--- config.mk ---
export PLATFORM = ihp-sg13g2
export DESIGN_NAME = switch_egress_sink
export DESIGN_NICKNAME = d
export VERILOG_FILES = /design/src/rtl/switch_egress_sink.sv
export SDC_FILE = /design/constraint.sdc
export NUM_CORES = 1
export LEC_CHECK = 0
export BUFFER_PORTS_ARGS = -buffer_cell sg13g2_buf_4
export CORE_UTILIZATION = 55
export CTS_BUF_LIST = sg13g2_buf_4 sg13g2_buf_8
export CTS_CLUSTER_SIZE = 6
export DETAILED_ROUTE_END_ITERATION = 10
export HOLD_SLACK_MARGIN = 0.02
export PLACE_DENSITY = 0.79
export SYNTH_ARGS = -nofsm -noshare
export SYNTH_HDL_FRONTEND = slang
export SYNTH_SLANG_ARGS = --single-unit
--- constraint.sdc ---
create_clock -name clk -period 1.2 [get_ports clk]
set_input_delay 0.12 -clock clk [delete_from_list [all_inputs] [get_ports clk]]
set_output_delay 0.12 -clock clk [all_outputs]
set_load 0.05 [all_outputs]
--- src/rtl/switch_egress_sink.sv ---
`default_nettype none
// ============================================================================
//  Module      : switch_egress_sink
//  Description : Credit-returning terminating sink for one switch output port.
//                Per-VC FIFOs, round-robin drain with hold-while-stalled.
//  Revision    : 1.0 - initial release
// ============================================================================

package switch_egress_pkg;
    typedef struct packed {
        logic [1:0]  vc;
        logic [31:0] payload;
    } flit_t;
endpackage

module switch_egress_sink
    import switch_egress_pkg::*;
#(
    parameter int NUM_VCS     = 2,
    parameter int BUFFER_SIZE = 4
) (
    input  logic                                        clk,
    input  logic                                        rst,
    input  logic                                        data_ready_in,
    input  flit_t                                       flit_in,
    output logic                                        packet_sent,
    output logic [NUM_VCS-1:0]                          credit_granted,
    output flit_t                                       flit_out,
    output logic                                        flit_valid,
    input  logic                                        flit_ready,
    output logic [NUM_VCS*$clog2(BUFFER_SIZE+1)-1:0]    occupancy,
    output logic                                        overflow_err
);

    localparam int c_cnt_w = $clog2(BUFFER_SIZE + 1);
    localparam int c_ptr_w = $clog2(BUFFER_SIZE);
    localparam int c_vc_w  = (NUM_VCS > 1) ? $clog2(NUM_VCS) : 1;
    localparam logic [c_cnt_w-1:0] c_full_cnt = c_cnt_w'(BUFFER_SIZE);
    localparam logic [c_ptr_w-1:0] c_last_ptr = c_ptr_w'(BUFFER_SIZE - 1);

    flit_t               r_mem   [NUM_VCS][BUFFER_SIZE];
    logic [c_ptr_w-1:0]  r_wptr  [NUM_VCS];
    logic [c_ptr_w-1:0]  r_rptr  [NUM_VCS];
    logic [c_cnt_w-1:0]  r_count [NUM_VCS];
    logic [c_vc_w-1:0]   r_rr;
    logic                r_lock;
    logic [c_vc_w-1:0]   r_lock_vc;
    logic                r_packet_sent;
    logic [NUM_VCS-1:0]  r_credit;
    logic                r_overflow;

    logic [c_vc_w-1:0]   w_wvc;
    logic                w_full;
    logic                w_push;
    logic                w_pop;
    logic [c_vc_w-1:0]   w_rr_sel;
    logic                w_found;
    logic [c_vc_w-1:0]   w_cand;
    logic [c_vc_w-1:0]   w_sel;
    logic [NUM_VCS-1:0]  w_push_v;
    logic [NUM_VCS-1:0]  w_pop_v;

    function automatic logic [c_ptr_w-1:0] next_ptr(input logic [c_ptr_w-1:0] p);
        return (p == c_last_ptr) ? '0 : p + 1'b1;
    endfunction

    // Out-of-range VC ids fold onto VC 0
    assign w_wvc  = (int'(flit_in.vc) < NUM_VCS) ? c_vc_w'(flit_in.vc) : '0;
    assign w_full = (r_count[w_wvc] == c_full_cnt);
    assign w_push = data_ready_in && !w_full;

    always_comb begin
        w_rr_sel = r_rr;
        w_found  = 1'b0;
        w_cand   = '0;
        for (int i = 1; i <= NUM_VCS; i++) begin
            w_cand = c_vc_w'((int'(r_rr) + i) % NUM_VCS);
            if (!w_found && (r_count[w_cand] != '0)) begin
                w_rr_sel = w_cand;
                w_found  = 1'b1;
            end
        end
    end

    // A stalled head keeps its VC until it is taken
    assign w_sel      = r_lock ? r_lock_vc : w_rr_sel;
    assign flit_valid = (r_count[w_sel] != '0);
    assign w_pop      = flit_valid && flit_ready;
    assign flit_out   = r_mem[w_sel][r_rptr[w_sel]];

    always_comb begin
        w_push_v = '0;
        w_pop_v  = '0;
        for (int v = 0; v < NUM_VCS; v++) begin
            w_push_v[v] = w_push && (w_wvc == c_vc_w'(v));
            w_pop_v[v]  = w_pop  && (w_sel == c_vc_w'(v));
        end
    end

    always_ff @(posedge clk) begin
        if (rst) begin
            for (int v = 0; v < NUM_VCS; v++) begin
                r_wptr[v]  <= '0;
                r_rptr[v]  <= '0;
                r_count[v] <= '0;
            end
            r_rr          <= '0;
            r_lock        <= 1'b0;
            r_lock_vc     <= '0;
            r_packet_sent <= 1'b0;
            r_credit      <= '0;
            r_overflow    <= 1'b0;
        end else begin
            r_packet_sent <= w_push;
            r_credit      <= w_pop_v;
            if (data_ready_in && w_full)
                r_overflow <= 1'b1;
            for (int v = 0; v < NUM_VCS; v++) begin
                if (w_push_v[v])
                    r_wptr[v] <= next_ptr(r_wptr[v]);
                if (w_pop_v[v])
                    r_rptr[v] <= next_ptr(r_rptr[v]);
                if (w_push_v[v] && !w_pop_v[v])
                    r_count[v] <= r_count[v] + 1'b1;
                else if (!w_push_v[v] && w_pop_v[v])
                    r_count[v] <= r_count[v] - 1'b1;
            end
            if (w_pop) begin
                r_rr   <= w_sel;
                r_lock <= 1'b0;
            end else if (flit_valid) begin
                r_lock    <= 1'b1;
                r_lock_vc <= w_sel;
            end
        end
    end

    // Storage needs no reset: counts gate every read
    always_ff @(posedge clk) begin
        if (w_push)
            r_mem[w_wvc][r_wptr[w_wvc]] <= flit_in;
    end

    assign packet_sent    = r_packet_sent;
    assign credit_granted = r_credit;
    assign overflow_err   = r_overflow;

    for (genvar g = 0; g < NUM_VCS; g++) begin : g_occ
        assign occupancy[g*c_cnt_w +: c_cnt_w] = r_count[g];
    end

endmodule

`default_nettype wire

==> results.toml, run 1 <==
[sta]
relSlewSlack = 0.899
final.setup.worst_slack_ns = -0.346
rsz0062_at_grt = "yes"
fanout_violations = 0
setup-tns-final_ns = -20.64
setup_violations = 162
whs_ns = 0.0471
worst_pin_slew_ns = 0.254
drv_slew = 0
post-route-min-period_ns = 1.55
period_share = 1.29
hold_violations = 0
fmax_ghz = 0.647
fin_skew_ns = 0.0142

[routing]
via_per_inst = 5.74
routed_wirelength_um = 41600
drc = 0
drt_iter0_markers = 391
dr.pass1.iters = 4
drtAntennaViolNets = 0
vias = 8129
wire_per_inst_um = 29.3

[floorplanning]
tap_cells = 0
fp-row-count = 55
coreArea_um2 = 44100
die_width_um = 248
io_pins = 83
die_y_um = 248
fp.dieArea_um2 = 61400
initial_core_util = 0.564

[worst_setup_path]
cp.required_ns = 1.08
crit_type = "reg2out"
cp.arrival_ns = 1.43
cpMaxStageDelayCell = "dfrbpq_2"
crit_fanout = 7
cp_slowest_stage_delay_ns = 0.18
crit_chain = "or3_1 -> nand2_2 -> a21oi_2 -> nor2_2 -> buf_8 -> buf_2 -> mux2_2 -> buf_4"
start_kind = "flop"
endpoint_kind = "primary output"

[global_routing]
grt_util_all_layers = 0.0886
grt-ovfl-total = 0
grt_util_metal4 = 0.000284
grt_pass1_vias = 8929
metal3_usage = 0.140
top_usage_layer = "Metal2"
use_metal2 = 0.223
grt_max_degree = 9
grt_pass1_wl_um = 63800
antenna_found_initial = 0

[outcome]
status = "finished, violations left"
violations = "negative setup slack"

[clock_tree]
cts.reportedPaths.clkPinSlew_ns = 0.03
clock_latency_ns = 0.30
h-tree-depth = 3
cts_tree = "done"
cts.path.max_buffers = 3
root_buffer = "buf_8"
cts_buffers = 58
cts_sinks = 293

[finish]
nets = 1443
num_antenna_cells = 0
area_growth_syn_to_layout_pct = 29.4
drive_gt1_frac = 0.220
final_cells = 1416
post-route-util = 0.730
num-fill-cells = 1665

[placement]
dp_cells = 1281
gp_congestion = 0.489
pre_cts_slack_ns = -0.0549
port_buffers = 82
detailed_place_hpwl_um = 30200

[logic_synthesis]
syn_inst = 892
synth_seq_cells = 293
yosysWarnings = 1
synth.distinct_cells = 35
synth_area_um2 = 24900
yosysSeqAreaShare = 0.577
postSynthAreaPerCell_um2 = 27.9

[power]
p_leak_nw = 1050
power.density_nw_per_um2 = 1050
peakVddDrop_uv = 12700

[job]
maxCapViolations = 0

[hold_path]
hp-class = "in2reg"
-- placed cells by master (no fill, tap or decap), types with 6 or more instances in the layout --
cell and count:
nor2_1 22, nand4_1 6, buf_16 22, tiehi 293, buf_2 24, inv_1 16, buf_1 44, dlygate4sd3_1 25
xnor2_1 7, nand3_1 6, dfrbpq_2 6, o21ai_1 6, nand2_1 10, mux4_1 68, mux2_2 34, dfrbpq_1 287
mux2_1 263, buf_8 147, buf_4 64, a21oi_1 7
-- flip-flops by register name (all words and copies together), names as in the netlist --
name,flops
overflow_err,1
r_count,6
r_rptr,4
r_lock,1
r_rr,1
r_mem,272
r_wptr,4
r_lock_vc,1
packet_sent,1
credit_granted,2
-- report_power, final --
part           switching (W)  internal (W)  total (W)
combinational        0.00436       0.00616     0.0105
clock                0.00257       0.00398    0.00655
sequential          0.000748        0.0160     0.0167
total                0.00768        0.0261     0.0338
-- kinds of logic (layout without fill, tap and decap cells) --
family                    after synthesis  in the layout  synth area share
AOI/OAI and AO/OA                      19             19           0.00765
xor gates and xnor gates               10             10           0.00583
buffers and inverters                 111            343            0.0550
DFF                                   293            293             0.577
muxes                                 365            365             0.321
other                                   1            293          0.000292
and+or+nand+nor                        93             93            0.0341
-- worst max-delay path: cells and delay by family, from the launching register on --
family	cells	cell delay [ns]
AND/OR/NAND/NOR	3	0.35
AO/OA/AOI/OAI	1	0.06
flip-flops	1	0.18
buffers and inverters	3	0.34
multiplexers	1	0.18
-- worst paths after layout --
kind / startpoint / endpoint / slack (ns) / cells past startpoint
worst max-delay path: r_count[0][2]$_SDFFCE_PN0P_ / flit_out[33] / -0.35 / 8
worst min-delay path: data_ready_in / packet_sent$_SDFF_PP0_ / 0.05 / 3
worst max register to register: r_count[0][2]$_SDFFCE_PN0P_ / r_lock_vc$_SDFFE_PP0P_ / -0.16 / 14
worst min register to register: r_mem[1][33]$_DFFE_PP_ / r_mem[1][33]$_DFFE_PP_ / 0.28 / 1
-- layer usage --
layer	wire length, um	share of wire
Metal5	0	0
Metal4	449	0.011
Metal3	17800	0.43
Metal2	23300	0.56
-- per-stage QoR --
step	cell area, um2	power, W
finish	32200	0.0338
global route	32200	0.0349
CTS	31000	0.0336
detailed placement	28700	0.0258
global placement	28700	0.0256
floorplan	27300	0.0233
-- final cells by class --
type | count | area (um2) | area share
Clock buffer | 65 | 1530 | 0.0476
Clock inverter | 6 | 32.7 | 0.00101
Inverter | 11 | 61.7 | 0.00192
Multi-Input combinational cell | 487 | 9280 | 0.288
Sequential cell | 293 | 14400 | 0.446
Tie cell | 293 | 2130 | 0.0660
Timing Repair Buffer | 261 | 4810 | 0.149
-- cells in the mapped netlist --
cell type / instances / share of area
mux2_1: 297 / 0.22
dfrbpq_1: 293 / 0.58
mux4_1: 68 / 0.10
buf_1: 50 / 0.015
nor2_1: 25 / 0.0073
buf_8: 23 / 0.022
buf_2: 15 / 0.0055
nand2_1: 14 / 0.0041
inv_1: 11 / 0.0024
buf_4: 9 / 0.0052
a21oi_1: 8 / 0.0029
xnor2_1: 7 / 0.0041
nand3_1: 6 / 0.0022
nand4_1: 6 / 0.0026
nor3_1: 6 / 0.0022
o21ai_1: 6 / 0.0022
nand2b_1: 5 / 0.0018
nand3b_1: 5 / 0.0026
nor2b_1: 5 / 0.0018
nor4_1: 5 / 0.0022
or2_1: 4 / 0.0015
and2_1: 3 / 0.0011
and3_1: 3 / 0.0015
buf_16: 3 / 0.0055
xor2_1: 3 / 0.0017
a22oi_1: 2 / 0.00087
or3_1: 2 / 0.0010
a21o_1: 1 / 0.00051
a21oi_2: 1 / 0.00058
a221oi_1: 1 / 0.00058
and4_1: 1 / 0.00058
nor2_2: 1 / 0.00044
nor3_2: 1 / 0.00066
or4_1: 1 / 0.00058
tiehi: 1 / 0.00029
-- what timing repair did --
action,in CTS,in global routing
endpoints found under the setup margin,138,194
pin swaps,6,5
hold buffers,5,20
gates cloned,0,0
endpoints found under the hold margin,4,70
setup buffers,29,18
gates resized for setup,50,76
No activity file was read; power rests on OpenSTA's default activity.
==> run 2, diff against run 1 <==
--- a/config.mk
+++ b/config.mk
@@ -6,12 +6,12 @@
 export NUM_CORES = 1
 export LEC_CHECK = 0
 export BUFFER_PORTS_ARGS = -buffer_cell sg13g2_buf_4
-export CORE_UTILIZATION = 55
-export CTS_BUF_LIST = sg13g2_buf_4 sg13g2_buf_8
+export CORE_UTILIZATION = 54
+export CTS_BUF_LIST = sg13g2_buf_8 sg13g2_buf_16
 export CTS_CLUSTER_SIZE = 6
 export DETAILED_ROUTE_END_ITERATION = 10
 export HOLD_SLACK_MARGIN = 0.02
-export PLACE_DENSITY = 0.79
+export PLACE_DENSITY = 0.78
 export SYNTH_ARGS = -nofsm -noshare
 export SYNTH_HDL_FRONTEND = slang
 export SYNTH_SLANG_ARGS = --single-unit
==> results.toml, run 2 (synthesized netlist as in run 1, its figures left out) <==
[power]
clkPwrFrac = 0.280
p_comb_frac = 0.276
seq_power_share = 0.444
p_leak_nw = 1110
swShare = 0.220
power.density_nw_per_um2 = 1140
peakVddDrop_uv = 16200
netSwitchingPower_w = 0.00828
internal_power_w = 0.0293

[sta]
worst_pin_slew_ns = 0.221
fmax_ghz = 0.656
drv_slew = 0
rsz0062_at_grt = "yes"
fanout_violations = 0
setup-tns-final_ns = -10.82
fin_skew_ns = 0.0149
setup_violations = 55
period_share = 1.27
relSlewSlack = 0.912
hold_violations = 0
final.setup.worst_slack_ns = -0.324
post-route-min-period_ns = 1.52
whs_ns = 0.0671

[floorplanning]
fp-row-count = 56
io_pins = 83
tap_cells = 0
die_width_um = 250
fp.dieArea_um2 = 62400
die_y_um = 250
coreArea_um2 = 45300
initial_core_util = 0.549

[worst_setup_path]
crit_type = "reg2out"
cp.arrival_ns = 1.40
crit_fanout = 8
endpoint_kind = "primary output"
cp_common_cell = "buf_8"
reg2regPathDepth = 9
start_kind = "flop"
cp_slowest_stage_delay_ns = 0.18
cpMaxStageDelayCell = "dfrbpq_2"
cp.required_ns = 1.08
r2r_slack_ns = -0.03
crit_chain = "or3_1 -> nand2_2 -> a21oi_2 -> nor2_2 -> buf_8 -> buf_8 -> mux2_2 -> buf_8"

[placement]
detailed_place_hpwl_um = 29300
pre_cts_slack_ns = -0.0973
port_buffers = 82
gp_congestion = 0.491

[global_routing]
grt_pass1_vias = 8908
antenna_found_initial = 0
grt-ovfl-total = 0
grt_pass1_wl_um = 63800
grt_util_all_layers = 0.0874
grt_max_degree = 9

[hold_path]
holdPathStages = 4
hp-class = "in2reg"

[routing]
dr.pass1.iters = 4
wire_per_inst_um = 29.3
drc = 0
vias = 8018
wl_metal2_um = 23300
route.metal4.wl_um = 236
routed_wirelength_um = 41600
drt_iter0_markers = 317
via_per_inst = 5.64
drtAntennaViolNets = 0
wl_metal3_um = 18000

[clock_tree]
clock_latency_ns = 0.33
cts_buffers = 58
cts.path.max_buffers = 3
h-tree-depth = 3
cts.reportedPaths.clkPinSlew_ns = 0.02
cts_sinks = 293
cts_tree = "done"
root_buffer = "buf_8"

[outcome]
status = "finished, violations left"
violations = "negative setup slack"

[finish]
num_antenna_cells = 0
mostFrequentLayoutCells = "tiehi, dfrbpq_1, mux2_1"
largest_reg_flops = 272
nets = 1449
drive_gt1_frac = 0.210
mostFrequentLayoutCell = "tiehi"
area_growth_syn_to_layout_pct = 32.6

[job]
maxCapViolations = 0
==> run 2: cell types whose count changed in the layout (fill, tap and decap cells not counted), sizes merged <==
cell,delta
dlygate4sd3,+10
buf,-4
==> run 2: final cells by class <==
class / instances / area, um2
sequential: 293 / 14400
fill: 1666 / 12300
multi-input combinational: 487 / 9280
timing repair buffer: 267 / 4370
clock buffer: 65 / 2750
tie: 293 / 2130
inverter: 11 / 61.7
clock inverter: 6 / 32.7
==> run 2: layer usage <==
metal   track usage  vias up  part of all wire
Metal2        0.217     3666              0.56
Metal1            -     4294                 -
Metal5            0        -                 0
Metal3        0.140       58              0.43
Metal4            0        0            0.0057
==> run 2: stage by stage <==
stage,area [um2],util,total power (W),instances
2_1_floorplan,27300,-,0.0233,1184
3_3_place_gp,28600,0.631,0.0256,1282
3_5_place_dp,28600,0.631,0.0258,1282
4_1_cts,32500,0.718,0.0376,1398
5_1_grt,33000,0.728,0.0387,1422
6_report,33000,0.728,0.0376,1422
==> run 2: power groups by stage <==
stage / Combinational (W) / Clock [W] / Sequential, W
2_1_floorplan: 0.00667 / 0 / 0.0166
4_1_cts: 0.0103 / 0.0106 / 0.0167
3_5_place_dp: 0.00895 / 0 / 0.0168
6_report: 0.0104 / 0.0105 / 0.0167
3_3_place_gp: 0.00886 / 0 / 0.0167
5_1_grt: 0.0109 / 0.0110 / 0.0169
==> run 2: repair_timing <==
item	in CTS	in global routing
endpoints found under the hold margin	257	0
setup buffers	11	26
endpoints found under the setup margin	192	205
hold buffers	35	0
gates resized for setup	58	31
pin swaps	6	10
==> run 2: path summary, 6_finish.rpt <==
| kind | from | endpoint |
|---|---|---|
| max | r_count[0][0]$_SDFFCE_PN0P_ | flit_out[31] |
| min | flit_ready | r_lock_vc$_SDFFE_PP0P_ |
| max reg2reg | r_count[0][0]$_SDFFCE_PN0P_ | r_mem[0][55]$_DFFE_PP_ |
| min reg2reg | r_mem[1][135]$_DFFE_PP_ | r_mem[1][135]$_DFFE_PP_ |
==> run 2: worst max-delay path: cells and delay by family, from the launching register on <==
kind,cells,cell delay (ns)
AND/OR/NAND/NOR,3,0.32
multiplexers,1,0.18
AO/OA/AOI/OAI,1,0.06
flip-flops,1,0.18
buffers and inverters,3,0.33
==> run 3, diff against run 2 <==
--- a/config.mk
+++ b/config.mk
@@ -5,6 +5,7 @@
 export SDC_FILE = /design/constraint.sdc
 export NUM_CORES = 1
 export LEC_CHECK = 0
+export ABC_AREA = 1
 export BUFFER_PORTS_ARGS = -buffer_cell sg13g2_buf_4
 export CORE_UTILIZATION = 54
 export CTS_BUF_LIST = sg13g2_buf_8 sg13g2_buf_16
==> results.toml, run 3 <==
[sta]
relSlewSlack = 0.897
final.setup.worst_slack_ns = -0.646
fanout_violations = 0
hold_violations = 0
setup_violations = 315
fmax_ghz = 0.542
post-route-min-period_ns = 1.85
rsz0062_at_grt = "yes"
drv_slew = 0
whs_ns = 0.0989
worst_pin_slew_ns = 0.259
period_share = 1.54
fin_skew_ns = 0.00787

[routing]
routed_wirelength_um = 56900
drt_iter0_markers = 1060
drc = 0
dr.pass1.iters = 5
wl_metal2_um = 31600
via_per_inst = 5.74
vias = 13100
drtAntennaViolNets = 0
wire_per_inst_um = 24.9
wl_metal3_um = 22100
route.metal4.wl_um = 3250

[placement]
gp_congestion = 0.477
detailed_place_hpwl_um = 39200
port_buffers = 82

[worst_setup_path]
r2r_slack_ns = -0.31
cp_common_cell = "nand2_2"
endpoint = "flit_out[19]"
r2r-end = "r_mem[0][135]$_DFFE_PP_"
cp_slowest_stage_delay_ns = 0.18
reg2regPathDepth = 12
crit_type = "reg2out"
endpoint_kind = "primary output"
r2r-start = "r_count[1][0]$_DFFE_PP_"
startpoint = "r_count[1][0]$_DFFE_PP_"
cpMaxStageDelayCell = "dfrbpq_2"
crit_fanout = 7
cp.arrival_ns = 1.73
crit_chain = "nor2_2 -> nand3_1 -> nand3_1 -> nand2_2 -> nand2_2 -> nand2_2 -> buf_8 -> buf_16 -> buf_8 -> o21ai_1 -> nand3_1 -> nand2_2 -> buf_8"
start_kind = "flop"
cp.required_ns = 1.08

[outcome]
violations = "negative setup slack"
status = "finished, violations left"

[finish]
area_growth_syn_to_layout_pct = 40.9
nets = 2316
mostFrequentLayoutCell = "o21ai_1"
largest_reg_flops = 272
drive_gt1_frac = 0.193
num_antenna_cells = 0
mostFrequentLayoutCells = "o21ai_1, tiehi, dfrbpq_1"
post-route-util = 0.781
num-fill-cells = 1818

[logic_synthesis]
synth_top_area_frac = 0.565
synth_xor_area_frac = 0.000572
synth_common_cells = "o21ai_1, nand2_1, dfrbpq_1"
synthFlopType = "dfrbpq_1"
syn_inst = 1644
synth_area_um2 = 25400
postSynthAreaPerCell_um2 = 15.4
synth.distinct_cells = 26
synth_seq_cells = 293
synth_comb_area_leader = "compound AO/OA/AOI/OAI gates"
muxShareOfSynthArea = 0
synth_most_common_cell = "o21ai_1"
synthSimpleGateAreaFrac = 0.147
synth_top_area_cell = "dfrbpq_1"
synth_compound_area_frac = 0.200
yosysWarnings = 1
yosys-top-cells-area = "dfrbpq_1, o21ai_1, nand2_1, a21oi_1, inv_1"
yosysSeqAreaShare = 0.565

[clock_tree]
cts_tree = "done"
cts_buffers = 58
h-tree-depth = 3
cts_sinks = 293
cts.reportedPaths.clkPinSlew_ns = 0.03
root_buffer = "buf_8"
clock_latency_ns = 0.33
cts.path.max_buffers = 3

[global_routing]
antenna_found_initial = 0
grt_max_degree = 9
grt_util_all_layers = 0.115
grt-ovfl-total = 0
grt_pass1_wl_um = 86600
grt_pass1_vias = 12900

[floorplanning]
fp-row-count = 56
tap_cells = 0
initial_core_util = 0.554
die_y_um = 252
coreArea_um2 = 45800
die_width_um = 252
fp.dieArea_um2 = 63400
io_pins = 83

[hold_path]
hp-class = "in2reg"

[job]
maxCapViolations = 0
## run 3: cell count changes in the layout (fill, tap and decap cells not counted), moves of 73 or more
cell / before / now
a21oi_1: 7 / 144
inv_1: 16 / 191
mux2_1: 263 / 0
nand2_1: 11 / 284
nand3_1: 6 / 79
o21ai_1: 6 / 405
## run 3: cell type report
type,count,area [um2],share of cell area
clock inverter,6,32.7,0.000913
sequential,293,14400,0.402
inverter,193,1080,0.0303
clock buffer,65,2750,0.0769
timing repair buffer,398,6310,0.176
tie,293,2130,0.0594
multi-input combinational,1041,9100,0.254
## run 3: layer usage
layer,track usage,vias to the layer above,share of wire
Metal4,0.00528,5,0.057
Metal2,0.303,5992,0.55
Metal1,-,6634,-
Metal3,0.165,518,0.39
Metal5,0,-,0.00025
## run 3: how the worst min path moves through the flow
stage	depth (start not counted)	from	slack, ns	end
after floorplan	2	data_ready_in	0.22	packet_sent$_SDFF_PP0_
after global placement	2	r_mem[1][135]$_DFFE_PP_	0.26	r_mem[1][135]$_DFFE_PP_
after detailed placement	2	r_mem[1][135]$_DFFE_PP_	0.27	r_mem[1][135]$_DFFE_PP_
after CTS	4	flit_in[33]	0.06	r_mem[0][33]$_DFFE_PP_
after global routing	4	flit_in[33]	0.07	r_mem[0][33]$_DFFE_PP_
final	4	flit_in[33]	0.1	r_mem[0][101]$_DFFE_PP_
## run 3: logic make-up after synthesis
family	count (synthesis)
xor+xnor	1
simple gates	482
buf+inv	309
compound gates	558
other cells	1
flops	293
## run 3: repair_timing
action / 4_1_cts / 5_1_grt
pin swaps: 40 / 59
resized for setup: 104 / 80
setup buffers: 25 / 19
hold buffers: 3 / 0
setup endpoints to repair: 317 / 322
cloned: 0 / 0
endpoints found under the hold margin: 3 / 0
## run 3: critical path, delay by kind of cell, from the launching register on
kind,cells,cell delay (ns)
simple gates,8,0.72
buf+inv,4,0.39
flops,1,0.18
compound gates,1,0.10
## run 3: through the flow
step / area, um2 / setup TNS [ns] / worst slack, ns / std cells
after floorplan: 28000 / -17.13 / -0.204 / 1936
after detailed placement: 31200 / -65.79 / -0.404 / 2174
final: 35800 / -82.73 / -0.646 / 2289
after CTS: 35100 / -64.34 / -0.646 / 2273
after global placement: 31200 / -57.03 / -0.364 / 2174
after global routing: 35800 / -117.20 / -0.804 / 2289
Power of run 3 is left out: the tool's default activity adds up to more than one toggle a clock period on the data nets, which glitch-free logic cannot reach.
